`config.mk`:
```
export PLATFORM = asap7
export DESIGN_NAME = seq_signed_divider
export DESIGN_NICKNAME = d
export VERILOG_FILES = /design/src/rtl/div_pkg.sv /design/src/rtl/div_step.sv /design/src/rtl/seq_signed_divider.sv
export SDC_FILE = /design/constraint.sdc
export NUM_CORES = 1
export LEC_CHECK = 0
export BUFFER_PORTS_ARGS = -buffer_cell BUFx2_ASAP7_75t_R
export CAP_MARGIN = 20
export CORE_UTILIZATION = 60
export CORNER = BC
export CTS_CLUSTER_SIZE = 16
export DETAILED_ROUTE_END_ITERATION = 10
export GPL_ROUTABILITY_DRIVEN = 0
export PLACE_DENSITY = 0.82
export SYNTH_ARGS = -nofsm -noshare
export SYNTH_HDL_FRONTEND = slang
export SYNTH_HIERARCHICAL = 1
export SYNTH_MINIMUM_KEEP_SIZE = 0
export SYNTH_SLANG_ARGS = --single-unit
export TNS_END_PERCENT = 1
```
`constraint.sdc`:
```
# times in ps, capacitances in fF
create_clock -name clk -period 1059 [get_ports clk]
set_input_delay 52.95 -clock clk [delete_from_list [all_inputs] [get_ports clk]]
set_output_delay 52.95 -clock clk [all_outputs]
set_load 10 [all_outputs]
```
`src/rtl/div_pkg.sv`:
```
// Shared types and sizing helpers for the sequential signed divider.
package div_pkg;

  localparam int DEF_WIDTH = 32;

  function automatic int cnt_width(input int w);
    return $clog2(w + 1);
  endfunction

  localparam int CNT_W = cnt_width(DEF_WIDTH);

  typedef enum logic [1:0] {
    IDLE,
    CALC,
    FIX
  } state_t;

endpackage

```
`src/rtl/div_step.sv`:
```
// One restoring-division iteration: shift in the next dividend bit, trial-subtract
// the divisor magnitude, keep or restore, and emit the quotient bit.
module div_step
  import div_pkg::*;
#(
  parameter int WIDTH = DEF_WIDTH
) (
  input  logic [WIDTH:0] rem_in,
  input  logic           bit_in,
  input  logic [WIDTH:0] dvs_mag,
  output logic [WIDTH:0] rem_out,
  output logic           q_bit
);

  logic [WIDTH:0]   shifted;
  logic [WIDTH+1:0] trial;

  // rem_in < dvs_mag <= 2^(WIDTH-1), so the shifted value never overflows WIDTH+1 bits
  always_comb begin
    shifted = {rem_in[WIDTH-1:0], bit_in};
    trial   = {1'b0, shifted} - {1'b0, dvs_mag};
    q_bit   = ~trial[WIDTH+1];
    rem_out = q_bit ? trial[WIDTH:0] : shifted;
  end

endmodule

```
`src/rtl/seq_signed_divider.sv`:
```
// Multi-cycle signed divider (quotient -> LO, remainder -> HI), one quotient bit per clock
// on magnitudes with sign fix-up; done arrives WIDTH+1 cycles after start, 1 cycle on /0.
module seq_signed_divider
  import div_pkg::*;
#(
  parameter int WIDTH = DEF_WIDTH
) (
  input  logic             clk,
  input  logic             clr,
  input  logic             start,
  input  logic [WIDTH-1:0] dividend,
  input  logic [WIDTH-1:0] divisor,
  output logic             busy,
  output logic             done,
  output logic [WIDTH-1:0] quotient,
  output logic [WIDTH-1:0] remainder,
  output logic             div_by_zero
);

  localparam int CW = cnt_width(WIDTH);
  localparam logic [CW-1:0] LAST = CW'(WIDTH - 1);

  state_t           state_q, state_d;
  logic [CW-1:0]    cnt_q, cnt_d;
  logic [WIDTH:0]   rem_q, rem_d;
  logic [WIDTH-1:0] dvd_q, dvd_d;
  logic [WIDTH:0]   dvs_q, dvs_d;
  logic             q_neg_q, q_neg_d;
  logic             r_neg_q, r_neg_d;
  logic             busy_q, busy_d;
  logic             done_q, done_d;
  logic             dbz_q, dbz_d;
  logic [WIDTH-1:0] quot_q, quot_d;
  logic [WIDTH-1:0] rmd_q, rmd_d;

  logic [WIDTH:0]   dvd_ext, dvs_ext, dvd_abs, dvs_abs;
  logic [WIDTH:0]   step_rem;
  logic             step_q;
  logic [WIDTH-1:0] q_mag;
  logic [WIDTH-1:0] r_mag;

  div_step #(.WIDTH(WIDTH)) u_step (
    .rem_in  (rem_q),
    .bit_in  (dvd_q[WIDTH-1]),
    .dvs_mag (dvs_q),
    .rem_out (step_rem),
    .q_bit   (step_q)
  );

  always_comb begin
    // Magnitudes are taken in WIDTH+1 bits so |most-negative| is representable
    dvd_ext = {dividend[WIDTH-1], dividend};
    dvs_ext = {divisor[WIDTH-1], divisor};
    dvd_abs = dividend[WIDTH-1] ? (~dvd_ext + 1'b1) : dvd_ext;
    dvs_abs = divisor[WIDTH-1]  ? (~dvs_ext + 1'b1) : dvs_ext;
    q_mag   = {dvd_q[WIDTH-2:0], step_q};
    r_mag   = step_rem[WIDTH-1:0];

    state_d = state_q;
    cnt_d   = cnt_q;
    rem_d   = rem_q;
    dvd_d   = dvd_q;
    dvs_d   = dvs_q;
    q_neg_d = q_neg_q;
    r_neg_d = r_neg_q;
    busy_d  = busy_q;
    done_d  = 1'b0;
    dbz_d   = dbz_q;
    quot_d  = quot_q;
    rmd_d   = rmd_q;

    case (state_q)
      IDLE: begin
        if (start) begin
          q_neg_d = dividend[WIDTH-1] ^ divisor[WIDTH-1];
          r_neg_d = dividend[WIDTH-1];
          dvd_d   = dvd_abs[WIDTH-1:0];
          dvs_d   = dvs_abs;
          rem_d   = '0;
          cnt_d   = '0;
          if (divisor == '0) begin
            quot_d  = '1;
            rmd_d   = dividend;
            dbz_d   = 1'b1;
            done_d  = 1'b1;
            state_d = FIX;
          end else begin
            dbz_d   = 1'b0;
            busy_d  = 1'b1;
            state_d = CALC;
          end
        end
      end
      CALC: begin
        rem_d = step_rem;
        dvd_d = q_mag;
        cnt_d = cnt_q + 1'b1;
        // Sign fix-up folds into the last iteration so done lands in the FIX cycle
        if (cnt_q == LAST) begin
          quot_d  = q_neg_q ? (~q_mag + 1'b1) : q_mag;
          rmd_d   = r_neg_q ? (~r_mag + 1'b1) : r_mag;
          done_d  = 1'b1;
          busy_d  = 1'b0;
          state_d = FIX;
        end
      end
      FIX: begin
        state_d = IDLE;
      end
      default: begin
        state_d = IDLE;
        busy_d  = 1'b0;
      end
    endcase
  end

  always_ff @(posedge clk or negedge clr) begin
    if (!clr) begin
      state_q <= IDLE;
      cnt_q   <= '0;
      rem_q   <= '0;
      dvd_q   <= '0;
      dvs_q   <= '0;
      q_neg_q <= 1'b0;
      r_neg_q <= 1'b0;
      busy_q  <= 1'b0;
      done_q  <= 1'b0;
      dbz_q   <= 1'b0;
      quot_q  <= '0;
      rmd_q   <= '0;
    end else begin
      state_q <= state_d;
      cnt_q   <= cnt_d;
      rem_q   <= rem_d;
      dvd_q   <= dvd_d;
      dvs_q   <= dvs_d;
      q_neg_q <= q_neg_d;
      r_neg_q <= r_neg_d;
      busy_q  <= busy_d;
      done_q  <= done_d;
      dbz_q   <= dbz_d;
      quot_q  <= quot_d;
      rmd_q   <= rmd_d;
    end
  end

  assign busy        = busy_q;
  assign done        = done_q;
  assign quotient    = quot_q;
  assign remainder   = rmd_q;
  assign div_by_zero = dbz_q;

endmodule

```
`asap7_excerpts/config.mk`:
```
# Some lines of asap7/config.mk
# A value set with ?= is a default, which the design's own settings replace.
export DONT_USE_CELLS          = *x1p*_ASAP7* *xp*_ASAP7*
export DONT_USE_CELLS          += SDF* ICG*
export IO_PLACER_H             ?= M4
export IO_PLACER_V             ?= M5
export PLACE_DENSITY ?= 0.60
export MIN_ROUTING_LAYER       ?= M2
export MIN_CLK_ROUTING_LAYER   ?= M4
export MAX_ROUTING_LAYER       ?= M7
```
`asap7_excerpts/tech.lef`:
```
# Some lines of asap7/lef/asap7_tech_1x_201209.lef
LAYER M2
  TYPE ROUTING ;
  DIRECTION HORIZONTAL ;
  WIDTH 0.018 ;
  PITCH 0.045 0.036 ;
END M2
LAYER M3
  TYPE ROUTING ;
  DIRECTION VERTICAL ;
  PITCH 0.036 ;
  WIDTH 0.018 ;
END M3
LAYER M4
  TYPE ROUTING ;
  DIRECTION HORIZONTAL ;
  PITCH 0.048 ;
  WIDTH 0.024 ;
END M4
LAYER M5
  TYPE ROUTING ;
  DIRECTION VERTICAL ;
  PITCH 0.048 ;
  WIDTH 0.024 ;
END M5
LAYER M6
  TYPE ROUTING ;
  DIRECTION HORIZONTAL ;
  PITCH 0.064 ;
  WIDTH 0.032 ;
END M6
LAYER M7
  TYPE ROUTING ;
  DIRECTION VERTICAL ;
  PITCH 0.064 ;
  WIDTH 0.032 ;
  TYPE ROUTING ;
  DIRECTION VERTICAL ;
END M7
# Some lines of asap7/lef/asap7sc7p5t_28_R_1x_220121a.lef
SITE asap7sc7p5t
  CLASS CORE ;
  SIZE 0.054 BY 0.270 ;
END asap7sc7p5t
```
`asap7_excerpts/setRC.tcl`:
```
# Some lines of asap7/setRC.tcl
# Resistance in kohm and capacitance in fF, per um of wire. Final timing uses extracted values instead.
set_layer_rc -layer M2 -resistance 4.62311E-02 -capacitance 1.84542E-01
set_layer_rc -layer M3 -resistance 3.63251E-02 -capacitance 1.53955E-01
set_layer_rc -layer M4 -resistance 2.03083E-02 -capacitance 1.89434E-01
set_layer_rc -layer M5 -resistance 1.93005E-02 -capacitance 1.71593E-01
set_layer_rc -layer M6 -resistance 1.18619E-02 -capacitance 1.76146E-01
set_layer_rc -layer M7 -resistance 1.25311E-02 -capacitance 1.47030E-01
set_wire_rc -signal -resistance 3.23151E-02 -capacitance 1.73323E-01
set_wire_rc -clock -resistance 5.13971E-02 -capacitance 1.44549E-01
```
`asap7_excerpts/cells.lib`:
```
/* Excerpt of the cell library that the flow read, with its values unchanged. Cells: for some kinds
   of gate, the type with the most total area after synthesis (run 1). Some cells of the worst setup
   path after layout (run 1) are included. Delay tables are given for some arcs of that path. Where
   several tables fit an arc's edges, the slowest sets its delay; tables that set no delay on this
   path are left out. Units and nominal conditions, the same in each file, are given once.
   Everything else is left out. */
/* asap7/lib/NLDM/asap7sc7p5t_AO_RVT_FF_nldm_211120.lib.gz */
library (asap7sc7p5t_AO_RVT_FF_nldm_211120) {
  delay_model : table_lookup;
  capacitive_load_unit (1,ff);
  leakage_power_unit : "1pW";
  time_unit : "1ps";
  voltage_unit : "1V";
  input_threshold_pct_fall : 50;
  input_threshold_pct_rise : 50;
  nom_temperature : 0;
  nom_voltage : 0.77;
  output_threshold_pct_fall : 50;
  output_threshold_pct_rise : 50;
  slew_lower_threshold_pct_fall : 10;
  slew_lower_threshold_pct_rise : 10;
  slew_upper_threshold_pct_fall : 90;
  slew_upper_threshold_pct_rise : 90;
  operating_conditions (PVT_0P77V_0C) {
    process : 1;
    temperature : 0;
    voltage : 0.77;
  }
  cell (AO21x1_ASAP7_75t_R) {
    area : 0.08748;
    leakage_power () {
      value : 82.0151;
    }
    pin (Y) {
      direction : output;
      function : "(A1 * A2) + (B)";
    }
    pin (A1) {
      direction : input;
      capacitance : 0.620008;
    }
    pin (A2) {
      direction : input;
      capacitance : 0.634173;
    }
    pin (B) {
      direction : input;
      capacitance : 0.634463;
    }
  }
}
/* asap7/lib/NLDM/asap7sc7p5t_INVBUF_RVT_FF_nldm_220122.lib.gz */
library (asap7sc7p5t_INVBUF_RVT_FF_nldm_211120) {
  cell (INVx1_ASAP7_75t_R) {
    area : 0.04374;
    leakage_power () {
      value : 32.6162;
    }
    pin (Y) {
      direction : output;
      function : "!A";
    }
    pin (A) {
      direction : input;
      capacitance : 0.683716;
    }
  }
}
/* asap7/lib/NLDM/asap7sc7p5t_OA_RVT_FF_nldm_211120.lib.gz */
library (asap7sc7p5t_OA_RVT_FF_nldm_211120) {
  cell (OA21x2_ASAP7_75t_R) {
    area : 0.10206;
    leakage_power () {
      value : 118.393;
    }
    pin (Y) {
      direction : output;
      function : "(A1 * B) + (A2 * B)";
    }
    pin (A1) {
      direction : input;
      capacitance : 0.618357;
    }
    pin (A2) {
      direction : input;
      capacitance : 0.64849;
    }
    pin (B) {
      direction : input;
      capacitance : 0.636321;
    }
  }
}
/* asap7/lib/NLDM/asap7sc7p5t_SIMPLE_RVT_FF_nldm_211120.lib.gz */
library (asap7sc7p5t_SIMPLE_RVT_FF_nldm_250407) {
  lu_table_template (delay_template_7x7) {
    variable_1 : input_net_transition;
    variable_2 : total_output_net_capacitance;
  }
  cell (AND2x2_ASAP7_75t_R) {
    area : 0.08748;
    pin (Y) {
      direction : output;
      function : "(A * B)";
      timing () {
        related_pin : "B";
        timing_sense : positive_unate;
        timing_type : combinational;
        cell_rise (delay_template_7x7) {
          index_1 ("5, 10, 20, 40, 80, 160, 320");
          index_2 ("1.44, 2.88, 5.76, 11.52, 23.04, 46.08, 92.16");
          values ( \
            "14.5526, 17.064, 21.3821, 29.3052, 44.6323, 75.0805, 135.871", \
            "16.0074, 18.5079, 22.8394, 30.7643, 46.0984, 76.553, 137.348", \
            "18.674, 21.1732, 25.5252, 33.439, 48.7714, 79.2408, 140.036", \
            "22.2, 24.7497, 29.1523, 37.1895, 52.5519, 83.0027, 143.811", \
            "26.787, 29.3834, 33.8191, 41.8233, 57.2419, 87.7866, 148.593", \
            "32.2677, 35.0826, 39.6322, 47.6557, 62.9111, 93.4601, 154.605", \
            "38.3376, 41.5458, 46.4652, 54.6509, 69.957, 100.328, 161.188" \
          );
        }
      }
    }
    pin (A) {
      direction : input;
      capacitance : 0.565527;
    }
    pin (B) {
      direction : input;
      capacitance : 0.577011;
    }
  }
  cell (XNOR2x2_ASAP7_75t_R) {
    area : 0.16038;
    cell_leakage_power : 154.365;
    leakage_power () {
      value : 154.365;
    }
    pin (Y) {
      direction : output;
      function : "(A * B) + (!A * !B)";
      timing () {
        related_pin : "B";
        timing_sense : positive_unate;
        timing_type : combinational;
        when : "A";
        cell_fall (delay_template_7x7) {
          index_1 ("5, 10, 20, 40, 80, 160, 320");
          index_2 ("1.44, 2.88, 5.76, 11.52, 23.04, 46.08, 92.16");
          values ( \
            "18.5556, 21.1323, 25.3791, 32.741, 46.4499, 73.3183, 126.796", \
            "19.6256, 22.1997, 26.4508, 33.8155, 47.5385, 74.4036, 127.917", \
            "21.7624, 24.3224, 28.5867, 35.9604, 49.671, 76.5394, 130.043", \
            "25.3359, 27.9874, 32.3153, 39.7537, 53.5082, 80.3912, 133.878", \
            "30.6542, 33.412, 37.9114, 45.5117, 59.3799, 86.2842, 139.796", \
            "38.554, 41.5482, 46.2848, 54.0755, 68.0214, 95.04, 148.613", \
            "50.3182, 53.627, 58.7544, 66.9824, 81.3142, 108.373, 161.947" \
          );
        }
      }
    }
    pin (A) {
      direction : input;
      capacitance : 1.08224;
    }
    pin (B) {
      direction : input;
      capacitance : 1.01434;
    }
  }
}
/* asap7/lib/NLDM/asap7sc7p5t_SEQ_RVT_FF_nldm_220123.lib */
library (asap7sc7p5t_SEQ_RVT_FF_nldm_220123) {
  cell (DFFASRHQNx1_ASAP7_75t_R) {
    area : 0.37908;
    leakage_power () {
      value : 190.671;
    }
    pin (QN) {
      direction : output;
      function : "IQN";
    }
    pin (CLK) {
      direction : input;
      capacitance : 0.503152;
    }
    pin (D) {
      direction : input;
      capacitance : 0.623429;
    }
    pin (RESETN) {
      direction : input;
      capacitance : 0.802909;
    }
    pin (SETN) {
      direction : input;
      capacitance : 1.16446;
    }
    ff (IQN,IQNN) {
      clear : "!SETN";
      clocked_on : "CLK";
      next_state : "!D";
      preset : "!RESETN";
    }
  }
}
```
# Word-level counts from Yosys, hierarchy flattened
# Index checks and enable logic that the tools add are counted.
# word_totals
ff_bits	174
wordCells	71
in_bits	67
out_inout_bits	67
# op_classes
n_eq_ne	7
n_bitwise	7
n_reduce_logical	8
muxes	31
n_addsub	6
# ops
cell	n
32-bit two-way mux	12
32-bit one-hot mux with 2 select lines	4
32-bit by 1-bit adder with 32-bit output, second input constant	3
32-bit inverter	3
33-bit by 33-bit subtractor with 34-bit output	1
33-bit by 1-bit adder with 33-bit output, second input constant	1
33-bit two-way mux	1
33-bit inverter	1
32-bit zero test	1
6-bit one-hot mux with 2 select lines	1
2-bit inequality test, second input constant	4
4-bit AND reduction	2
6-bit by 1-bit adder with 6-bit output, second input constant	1
6-bit by 5-bit == test with 1-bit output, second input constant	1
1-bit two-way mux	6
2-bit two-way mux	3
6-bit two-way mux	1
2-bit AND reduction	3
2-bit one-hot mux with 2 select lines	1
1-bit one-hot mux with 3 select lines	1
2-bit by 1-bit == test with 1-bit output, second input constant	1
2-bit == test, second input constant	1
2-bit zero test	1
1-bit inverter	2
3 further kinds	3

# Depth between registers and ports, before layout
# Gate-level depths: netlist (run 1).
# logic_depth
ltp_word	7
depth_mapped	20
ltp_nobuf	18

# Modules after synthesis
# The synthesis (run 1) kept the hierarchy.
# by_module_without_submodules
module	seq_area_each_um2	area_per_inst_um2	cells_each	instances
seq_signed_divider	65.960	166.081	1217	1
div_step	0.000	50.272	456	1

# Least setup slack after synthesis (run 1)
# OpenSTA, ideal clock, no wires.
# synth_path
kind	register -> register
from	register rem_q[10]
to	register rmd_q[28], in the netlist remainder[28]
setup_ps	5.6
t_arrival_ps	456.0
path_stages_with_launch	21
slack_ps	597.4
path_cell_list	DFFASRHQNx1 INVx1 BUFx6f XNOR2x2 AND2x2 AND2x2 AND4x1 OA21x2 OA31x2 OAI21x1 BUFx4f AO21x1 XNOR2x2 OR5x1 BUFx2 OR4x1 BUFx2 OR4x1 AO221x1 OA211x2 AO21x1
# synth_between
elab_chain_cells	7
# synth_lines
item	line	rtl
start, declared	seq_signed_divider.sv:25	logic [WIDTH:0] rem_q, rem_d;
start signal, assigned	seq_signed_divider.sv:134	rem_q <= rem_d;
33-bit by 33-bit subtractor with 34-bit output	div_step.sv:21	trial = {1'b0, shifted} - {1'b0, dvs_mag};
32-bit two-way mux	div_step.sv:23	rem_out = q_bit ? trial[WIDTH:0] : shifted;
named net step_rem[2]	seq_signed_divider.sv:37	logic [WIDTH:0] step_rem;
32-bit inverter	seq_signed_divider.sv:101	rmd_d = r_neg_q ? (~r_mag + 1'b1) : r_mag;
32-bit by 1-bit adder with 32-bit output	seq_signed_divider.sv:101	
32-bit two-way mux	seq_signed_divider.sv:101	
32-bit two-way mux	seq_signed_divider.sv:99	if (cnt_q == LAST) begin
32-bit one-hot mux with 2 select lines	seq_signed_divider.sv:72	case (state_q)
end signal, assigned	seq_signed_divider.sv:143	rmd_q <= rmd_d;
end, declared	seq_signed_divider.sv:34	logic [WIDTH-1:0] rmd_q, rmd_d;
# The timed path passes the listed nets, and every way through them passes these cells. The select of a mux whose other input is x is not followed.
# A chain may end at the register's enable or synchronous reset.

# Worst setup path after layout (run 1)
# layout_path
from	register rem_q[13]
to	register rmd_q[28], in the netlist remainder[28]
# Same word-level chain as after synthesis.

# Use of the excerpt's cells after synthesis (run 1)
# synth_cell_usage
lib_cell	n	area_um2
DFFASRHQNx1	174	65.960
XNOR2x2	96	15.396
AO21x1	161	14.084
OA21x2	104	10.614
INVx1	208	9.098
AND2x2	98	8.573
types not in the excerpt (45)	832	92.627
all cells	1673	216.353

# Cell delays on the worst setup path of the routed design (run 1)
# Loads are pin plus wire capacitance. Wire resistance can move a delay away from a plain table lookup.
# layout_path_start
kind	register -> register
launch_clock_arrival_ps	66.6
# layout_arcs
lib_cell	pins	edge_in_out	input_wire_delay_ps	input_transition_ps	fanout	load_cap_fF	arc_delay_ps	out_arrival_ps
DFFASRHQNx1	CLK->QN	rise->fall	0.0	17.8	1	0.78	40.6	107.1
INVx1	A->Y	fall->rise	0.1	14.5	9	7.84	26.9	134.1
XNOR2x2	B->Y	rise->rise	0.3	50.8	2	1.59	29.6	164.0
AND2x2	B->Y	rise->rise	0.2	10.3	4	2.98	18.7	182.9
AND2x2	B->Y	rise->rise	0.2	13.0	3	2.36	18.3	201.4
AND4x1	A->Y	rise->rise	0.1	11.3	1	0.75	20.6	222.1
OA21x2	B->Y	rise->rise	0.1	10.4	3	2.74	19.4	241.6
OA31x2	A3->Y	rise->rise	0.3	12.6	4	3.98	24.7	266.6
OAI21x1	A1->Y	rise->fall	0.2	17.6	32	27.19	59.9	326.7
AO21x1	A1->Y	fall->fall	1.6	131.2	1	1.05	35.7	363.9
XNOR2x2	B->Y	fall->fall	0.1	11.2	5	4.32	24.3	388.3
OR5x1	D->Y	fall->fall	0.5	16.9	10	8.43	56.1	444.9
OR4x1	A->Y	fall->fall	1.3	52.4	10	9.24	55.7	501.9
OR4x1	C->Y	fall->fall	2.3	56.0	2	2.03	37.4	541.6
AO221x1	B2->Y	fall->fall	0.2	17.8	1	0.53	22.4	564.2
OA211x2	B->Y	fall->fall	0.1	10.4	1	0.73	25.8	590.1
AO21x1	B->Y	fall->fall	0.1	13.2	1	0.70	16.7	606.8
# layout_capture
t_arrival_ps	606.9
required_ps	1119.3
slack_ps	512.4

==> results.yml, run 1 <==
cts:
  cts_made_buffers: 17
  clockBufferDepth: 2
  h-tree-depth: 4
  cts_resized: 0
  cts_root_buffer: "BUFx4"
  cts_tree: "done"
  cts_setup_buffers: 0
  cts_hold_buf: 1
  clk_pin_slew_ps: 18
  clk_latency_ps: 67
  clkSinkCount: 173
synth:
  synth_area_per_cell_um2: 0.129
  syn_area_um2: 214
  synth-warning-count: 33
  synthCells: 1654
finish:
  diodes: 0
  layoutNonFillerInstCount: 2031
  drive_gt1_frac: 0.363
  fin_nets: 1948
  final_area_um2: 233
  area.growth.synth_to_final_pct: 8.75
floorplan:
  fp.dieW_um: 20.9
  design.die.area_um2: 436
  num_rows: 69
  start_util: 0.610
  pin_count: 134
  core_area_um2: 351
  die_h_um: 20.9
sta:
  hold_violations: 0
  setup_viol: 0
  max_freq_mhz: 1830
  finClkSkew_ps: 5.36
  min_period_ps: 547
  fin_hold_ws_ps: 3.00
  slew_headroom: 0.0446
  fin_crit_sh: 0.516
  rsz0062_at_grt: "no"
  slew_violations: 0
  worstMarginPinSlew_ps: 306
  tns_ps: 0
placed_design:
  hpwl_um: 3760
  numPortBuffers: 133
  placed_cell_area_um2: 228
  dp.cells: 1998
critical_path:
  r2r-start: "rem_q[13]$_DFFE_PN0P_"
  cp-startpoint: "rem_q[13]$_DFFE_PN0P_"
  worstPathRequired_ps: 1119
  arrival_ps: 607
  setup.worst_path.class: "reg -> reg"
  critPathLaunchType: "register"
  worstPathMaxFanout: 32
  crit_path_end_kind: "register"
outcome:
  outcome: "complete, no violations"
global_route:
  grt_use_total: 0.138
  overflow: 0
  grt_max_degree: 97
  grt_pass1_vias: 14600
  grt_pass1_wl_um: 7710
routing:
  viasPerCell: 8.32
  wl_m4_um: 674
  dr_wl_m3_um: 2510
  routed_wl_um: 5020
  drtPass1Iterations: 4
  drtIter0Drc: 500
  drt-wirelength-per-cell_um: 2.47
  post-route-drc-count: 0
  vias: 16900
  antenna_left: 0
  wl_m2_um: 1700
pwr:
  ir_worst_vdd_uv: 2920
  p_leak_nw: 140
  pwr_density_cell_mw_per_mm2: 8350
min_path:
  min_path_type: "in -> async"
run:
  maxCapViolCount: 0
[power by group]
part	internal (mW)	switching, mW
clock	0.103	0.106
combinational	0.600	0.679
sequential	0.371	0.0857
total	1.07	0.871
[state kept, by name, indices dropped and copies added, names as in the netlist, 2 cells and up]
register	flops
state_q	2
remainder	32
rem_q	32
quotient	32
dvd_q	32
dvs_q	32
cnt_q	6
[final cells by class]
type | instances | area (um2)
Timing Repair Buffer | 141 | 10.7
Fill cell | 1822 | 118
Clock buffer | 18 | 3.54
Sequential cell | 173 | 65.6
Tie cell | 174 | 7.61
Clock inverter | 14 | 1.50
Multi-Input combinational cell | 1165 | 131
Tap cell | 138 | 4.02
Inverter | 208 | 9.14
[final timing paths]
check                                            end  slack [ps]  depth (start not counted)
max reg2reg                remainder[28]$_DFFE_PN0P_         512                         16
max in group asynchronous      dvd_q[12]$_DFFE_PN0P_         940                          3
min in group clk               dvs_q[25]$_DFFE_PN0P_           6                          3
max                        remainder[28]$_DFFE_PN0P_         512                         16
min                            dvs_q[28]$_DFFE_PN0P_           3                          2
min reg2reg                remainder[27]$_DFFE_PN0P_          39                          1
[routing by layer]
| metal | GRT usage | vias up |
|---|---|---|
| M7 | 0 | - |
| M5 | 0.0303 | 4 |
| M4 | 0.0338 | 131 |
| M6 | 0 | 0 |
| M1 | - | 6047 |
| M2 | 0.324 | 9281 |
| M3 | 0.284 | 1442 |
[per-stage QoR]
step / utilization / worst slack [ps] / total power, mW
floorplan: - / 598 / 1.58
global placement: 0.647 / 529 / 1.71
detailed placement: 0.648 / 524 / 1.72
CTS: 0.663 / 521 / 1.93
global route: 0.663 / 500 / 1.99
finish: 0.663 / 512 / 1.94
[cell usage in the layout, fill, tap and decap left out, types with 14 or more instances in the layout]
master and instances:
OA211x2 51, AOI21x1 30, TIEHIx1 173, AO221x1 24, AO21x1 160, BUFx10 16
NOR2x1 20, XNOR2x1 16, NAND2x1 52, AND4x1 19, AND2x2 97, MAJx2 24
AOI211x1 14, OR4x1 47, XNOR2x2 95, OR3x1 77, AND3x1 71, OA22x2 20
OR2x2 51, INVx1 207, OAI21x1 39, OA21x2 103, DFFASRHQNx1 173, BUFx2 133
AO32x1 31, XOR2x2 45, OR5x1 15
[critical path, cell delays in order (launching register included)]
cell,delay [ps]
DFFASRHQNx1,41
INVx1,27
XNOR2x2,30
AND2x2,19
AND2x2,18
AND4x1,21
OA21x2,19
OA31x2,25
OAI21x1,60
AO21x1,36
XNOR2x2,24
OR5x1,56
OR4x1,56
OR4x1,37
AO221x1,22
OA211x2,26
AO21x1,17
Power figures use the tool's default switching activity.
==> inputs of run 2 (changes only) <==
clock period = 557 ps   (was 1059 ps; I/O delays follow)
==> run 2 against run 1 <==
Critical path depth unchanged. Die area is the same. Clock skew increased by 2.1 ps. Sequential cell count did not move. Critical endpoint unchanged. Clock power up 97%. First-iteration DRC count shrank 0.60%. Largest cell class unchanged. Hold slack worse by 1.2 ps.
==> results.yml, run 2 (synthesis gave the netlist of run 1 again) <==
outcome:
  outcome: "complete, no violations"
critical_path:
  r2r-end: "remainder[28]$_DFFE_PN0P_"
  crit_end: "remainder[28]$_DFFE_PN0P_"
  critPathLaunchType: "register"
  worstPathMaxFanout: 18
  crit_path_end_kind: "register"
  worstPathRequired_ps: 616
  arrival_ps: 586
  reg2reg_depth: 16
  r2r-start: "rem_q[10]$_DFFE_PN0P_"
  regToRegSetupSlack_ps: 31
  setup.worst_path.class: "reg -> reg"
  cp-startpoint: "rem_q[10]$_DFFE_PN0P_"
sta:
  hold_violations: 0
  finClkSkew_ps: 7.45
  min_period_ps: 526
  fin_hold_ws_ps: 1.81
  slew_headroom: 0.372
  rsz0062_at_grt: "no"
  fin_crit_sh: 0.945
  tns_ps: 0
  slew_violations: 0
  worstMarginPinSlew_ps: 201
  setup_viol: 0
  max_freq_mhz: 1900
routing:
  drtPass1Iterations: 5
  viasPerCell: 8.12
  vias: 17100
  antenna_left: 0
  routed_wl_um: 5000
  drtIter0Drc: 497
  drt-wirelength-per-cell_um: 2.37
  post-route-drc-count: 0
pwr:
  pwr_density_cell_mw_per_mm2: 15600
  ir_worst_vdd_uv: 5430
  p_leak_nw: 144
finish:
  area.growth.synth_to_final_pct: 11.4
  fin_nets: 2025
  final_area_um2: 238
  diodes: 0
  final_cell_mix: "INVx1, BUFx2, DFFASRHQNx1, TIEHIx1, AO21x1"
  fill_cells: 1837
  drive_gt1_frac: 0.388
  postLayoutCoreUtil: 0.679
  layoutNonFillerInstCount: 2108
  layout_commonest_cell: "INVx1"
cts:
  h-tree-depth: 4
  cts_setup_buffers: 0
  cts_made_buffers: 17
  cts_resized: 0
  clkSinkCount: 173
  cts_root_buffer: "BUFx4"
  clockBufferDepth: 2
  clk_latency_ps: 68
  clk_pin_slew_ps: 21
  cts_tree: "done"
placed_design:
  numPortBuffers: 133
  placed_cell_area_um2: 228
  dp.cells: 2004
  hpwl_um: 3750
min_path:
  min_path_type: "in -> reg"
floorplan:
  num_rows: 69
  die_h_um: 20.9
  fp.dieW_um: 20.9
  pin_count: 134
  start_util: 0.610
  design.die.area_um2: 436
  core_area_um2: 351
global_route:
  overflow: 0
  grt_max_degree: 81
  grt_pass1_vias: 15000
  grt_use_total: 0.138
  grt_pass1_wl_um: 7800
run:
  maxCapViolCount: 0
-- run 2: where the power goes --
| part | switching (mW) | internal, mW |
|---|---|---|
| logic | 1.29 | 1.15 |
| registers | 0.169 | 0.705 |
| clock network | 0.200 | 0.210 |
| total | 1.66 | 2.06 |
-- run 2: per-layer routing --
layer | global-route usage | wire, um
M4 | 0.0316 | 717
M2 | 0.337 | 1720
M6 | 0 | 2
M3 | 0.281 | 2460
M7 | 0 | 7
M5 | 0.0215 | 93
-- run 2: area by class of cell --
type                            instances  area [um2]  area share
Clock inverter                         13        1.44     0.00605
Sequential cell                       173        65.6       0.275
Tap cell                              138        4.02      0.0169
Tie cell                              174        7.61      0.0319
Clock buffer                           19        3.83      0.0161
Multi-Input combinational cell       1165         131       0.548
Inverter                              208        9.14      0.0383
Timing Repair Buffer                  218        16.2      0.0677
-- run 2: through the flow --
| step | setup WS (ps) | total power [mW] |
|---|---|---|
| floorplan | 95.9 | 3.01 |
| finish | 30.6 | 3.72 |
| global route | 20.3 | 3.82 |
| CTS | 39.3 | 3.70 |
| global placement | 54.8 | 3.26 |
| detailed placement | 47.5 | 3.28 |
-- run 2: critical path, cell delays in order (launching register included) --
cell	delay (ps)
DFFASRHQNx1	41
INVx1	27
XNOR2x2	29
AND2x2	18
AND2x2	19
AND4x1	23
OA21x2	20
OA31x2	25
OAI21x1	34
AO21x1	29
XNOR2x2	24
OR5x1	57
OR4x1	57
OR4x1	37
AO221x1	22
OA211x2	26
AO21x1	16
-- run 2: worst min path at each step --
stage / to / depth (start not counted) / slack (ps) / start
CTS: dvd_q[13]$_DFFE_PN0P_ / 3 / 0.05 / dividend[13]
finish: remainder[9]$_DFFE_PN0P_ / 4 / 2 / dividend[9]
floorplan: busy$_DFFE_PN0P_ / 0 / 11 / clr
detailed placement: dvd_q[31]$_DFFE_PN0P_ / 1 / 38 / dvd_q[31]$_DFFE_PN0P_
global placement: remainder[29]$_DFFE_PN0P_ / 1 / 38 / remainder[29]$_DFFE_PN0P_
global route: remainder[9]$_DFFE_PN0P_ / 4 / 0.05 / dividend[9]
-- run 2: repair_timing --
action,4_1_cts,5_1_grt
hold buffers,70,2
setup endpoints to repair,0,0
hold endpoints to repair,102,3
==> inputs of run 3 (changes only) <==
CELL_PAD_IN_SITES_DETAIL_PLACEMENT = 2   (was not set)
CELL_PAD_IN_SITES_GLOBAL_PLACEMENT = 2   (was not set)
CORE_UTILIZATION = 41   (was 60)
PLACE_DENSITY = not set   (was 0.82)
PLACE_DENSITY_LB_ADDON = 0.1   (was not set)
SETUP_SLACK_MARGIN = 5.0   (was not set)
==> run 3 against run 2 <==
The flow now finishes with violations (hold timing). Clock skew is 0.92 ps lower. Via count is 1.6% lower. Global-route usage is 1.8 points lower. Die area is 42% higher. First-iteration DRC count is 18% lower. Sequential cell count stayed put. Critical path depth stayed put. Clock-buffer cell count is 7 higher. Combinational power hardly changed. Maximum frequency is 0.46% lower. Cell area is 0.70% higher. Critical endpoint unchanged. Largest cell class unchanged.
==> results.yml, run 3 (synthesis gave the netlist of run 1 again) <==
outcome:
  violations: "hold timing"
  outcome: "finished with violations"
critical_path:
  slowest_delay_ps: 58
  worstPathRequired_ps: 614
  worstPathMaxFanout: 18
  cp_cell_sequence: "INVx1, XNOR2x2, AND2x2, AND2x2, AND4x1, OA21x2, OA31x2, OAI21x1, AO21x1, XNOR2x2, OR5x1, OR4x1, OR4x1, AO221x1, OA211x2, AO21x1"
  crit_path_top_delay_cell: "OR4x1"
  critPathLaunchType: "register"
  setup.worst_path.class: "reg -> reg"
  crit_path_end_kind: "register"
  reg2reg_depth: 16
  arrival_ps: 586
pwr:
  p_leak_nw: 145
  ir_worst_vdd_uv: 3420
  pwr_density_cell_mw_per_mm2: 16300
global_route:
  grt_use_total: 0.120
  busiest_layer: "M3"
  grt_pass1_wl_um: 9190
  overflow: 0
  use_m4: 0.0265
  grtUsagem2: 0.265
  grt_pass1_vias: 16000
  m3_usage: 0.266
  grt_max_degree: 94
sta:
  slew_headroom: 0.246
  slew_violations: 0
  rsz0062_at_grt: "no"
  finClkSkew_ps: 6.53
  max_freq_mhz: 1890
  tns_ps: 0
  hold_violations: 1
  fin_crit_sh: 0.949
  min_period_ps: 529
  worstMarginPinSlew_ps: 241
  setup_viol: 0
  fin_hold_ws_ps: -0.855
cts:
  cts_tree: "done"
  clk_pin_slew_ps: 11
  h-tree-depth: 4
  clk_latency_ps: 64
  cts_root_buffer: "BUFx8"
  cts_made_buffers: 17
  clockBufferDepth: 2
  clkSinkCount: 173
finish:
  diodes: 0
  fill_cells: 3473
  postLayoutCoreUtil: 0.465
  area.growth.synth_to_final_pct: 12.2
  drive_gt1_frac: 0.382
  layout_commonest_cell: "INVx1"
  final_cell_mix: "INVx1, BUFx2, DFFASRHQNx1, TIEHIx1, AO21x1"
  fin_nets: 2007
routing:
  vias: 16800
  viasPerCell: 7.94
  post-route-drc-count: 0
  drt-wirelength-per-cell_um: 2.88
  antenna_left: 0
  drtPass1Iterations: 4
  routed_wl_um: 6100
  drtIter0Drc: 407
placed_design:
  hpwl_um: 4660
  numPortBuffers: 133
floorplan:
  fp.dieW_um: 24.8
  die_h_um: 24.8
  start_util: 0.414
  num_rows: 84
  pin_count: 134
  core_area_um2: 517
  design.die.area_um2: 617
run:
  maxCapViolCount: 0
min_path:
  min_path_type: "in -> async"
[run 3: cell types whose count changed in the layout (fill, tap and decap cells not counted)]
| cell | before | now |
|---|---|---|
| CKINVDCx5p33 | 1 | 0 |
| INVx5 | 8 | 3 |
| BUFx3 | 13 | 14 |
| INVx3 | 3 | 2 |
| BUFx12 | 2 | 4 |
| BUFx16f | 0 | 16 |
| BUFx10 | 16 | 0 |
| BUFx2 | 204 | 187 |
| BUFx8 | 0 | 3 |
[run 3: per-stage QoR]
stage,instance area [um2],setup slack (ps),power (mW),std cells,hold WS (ps)
2_1_floorplan,222,95.9,3.01,1826,10.9
3_3_place_gp,229,43.7,3.32,2036,38.3
3_5_place_dp,229,35.0,3.34,2036,39.2
4_1_cts,240,31.4,3.92,2117,0.235
5_1_grt,240,15.5,4.05,2120,1.44
6_report,240,28.2,3.91,2120,-0.855
[run 3: routing by layer]
layer | wire length (um) | vias to the layer above
M7 | 0 | -
M6 | 0 | 0
M5 | 109 | 0
M4 | 354 | 99
M3 | 3260 | 710
M2 | 2380 | 9869
M1 | - | 6164
[run 3: area by class of cell]
class                   count  area, um2  area share
clock inverters             6      0.539     0.00225
clock buffers              26       6.81      0.0284
tie cells                 174       7.61      0.0317
well taps                 168       4.90      0.0204
multi-input cells        1165        131       0.544
repair buffers            200       14.9      0.0620
flip-flops and latches    173       65.6       0.273
inverters                 208       9.14      0.0381
[run 3: path summary, 6_finish.rpt]
path                                        from                         to  slack (ps)
max                        rem_q[10]$_DFFE_PN0P_  remainder[28]$_DFFE_PN0P_          28
min                                          clr   quotient[19]$_DFFE_PN0P_        -0.9
max reg2reg                rem_q[10]$_DFFE_PN0P_  remainder[28]$_DFFE_PN0P_          28
min reg2reg                dvs_q[31]$_DFFE_PN0P_      dvs_q[31]$_DFFE_PN0P_          39
max in group asynchronous                    clr       dvs_q[5]$_DFFE_PN0P_         414
min in group clk                    dividend[15]  remainder[15]$_DFFE_PN0P_           5
[run 3: timing repair]
| item | in CTS | in global routing |
|---|---|---|
| endpoints found under the hold margin | 54 | 3 |
| hold buffers | 49 | 3 |
| setup buffers | 0 | 0 |
| gates resized for setup | 0 | 0 |
[run 3: worst max-delay path, delay by kind of cell, from the launching register on]
kind                   cells  cell delay, ps
buffers and inverters      1              28
AO/OA/AOI/OAI              7             175
flip-flops                 1              39
AND/OR/NAND/NOR            6             213
XOR/XNOR                   2              54
[run 3: power breakdown]
group          internal [mW]  leakage (nW)  total (mW)  switching [mW]
clock network          0.353          7.13       0.565           0.212
logic                   1.14           118        2.47            1.33
registers              0.707          20.2       0.881           0.174
total                   2.20           145        3.91            1.71
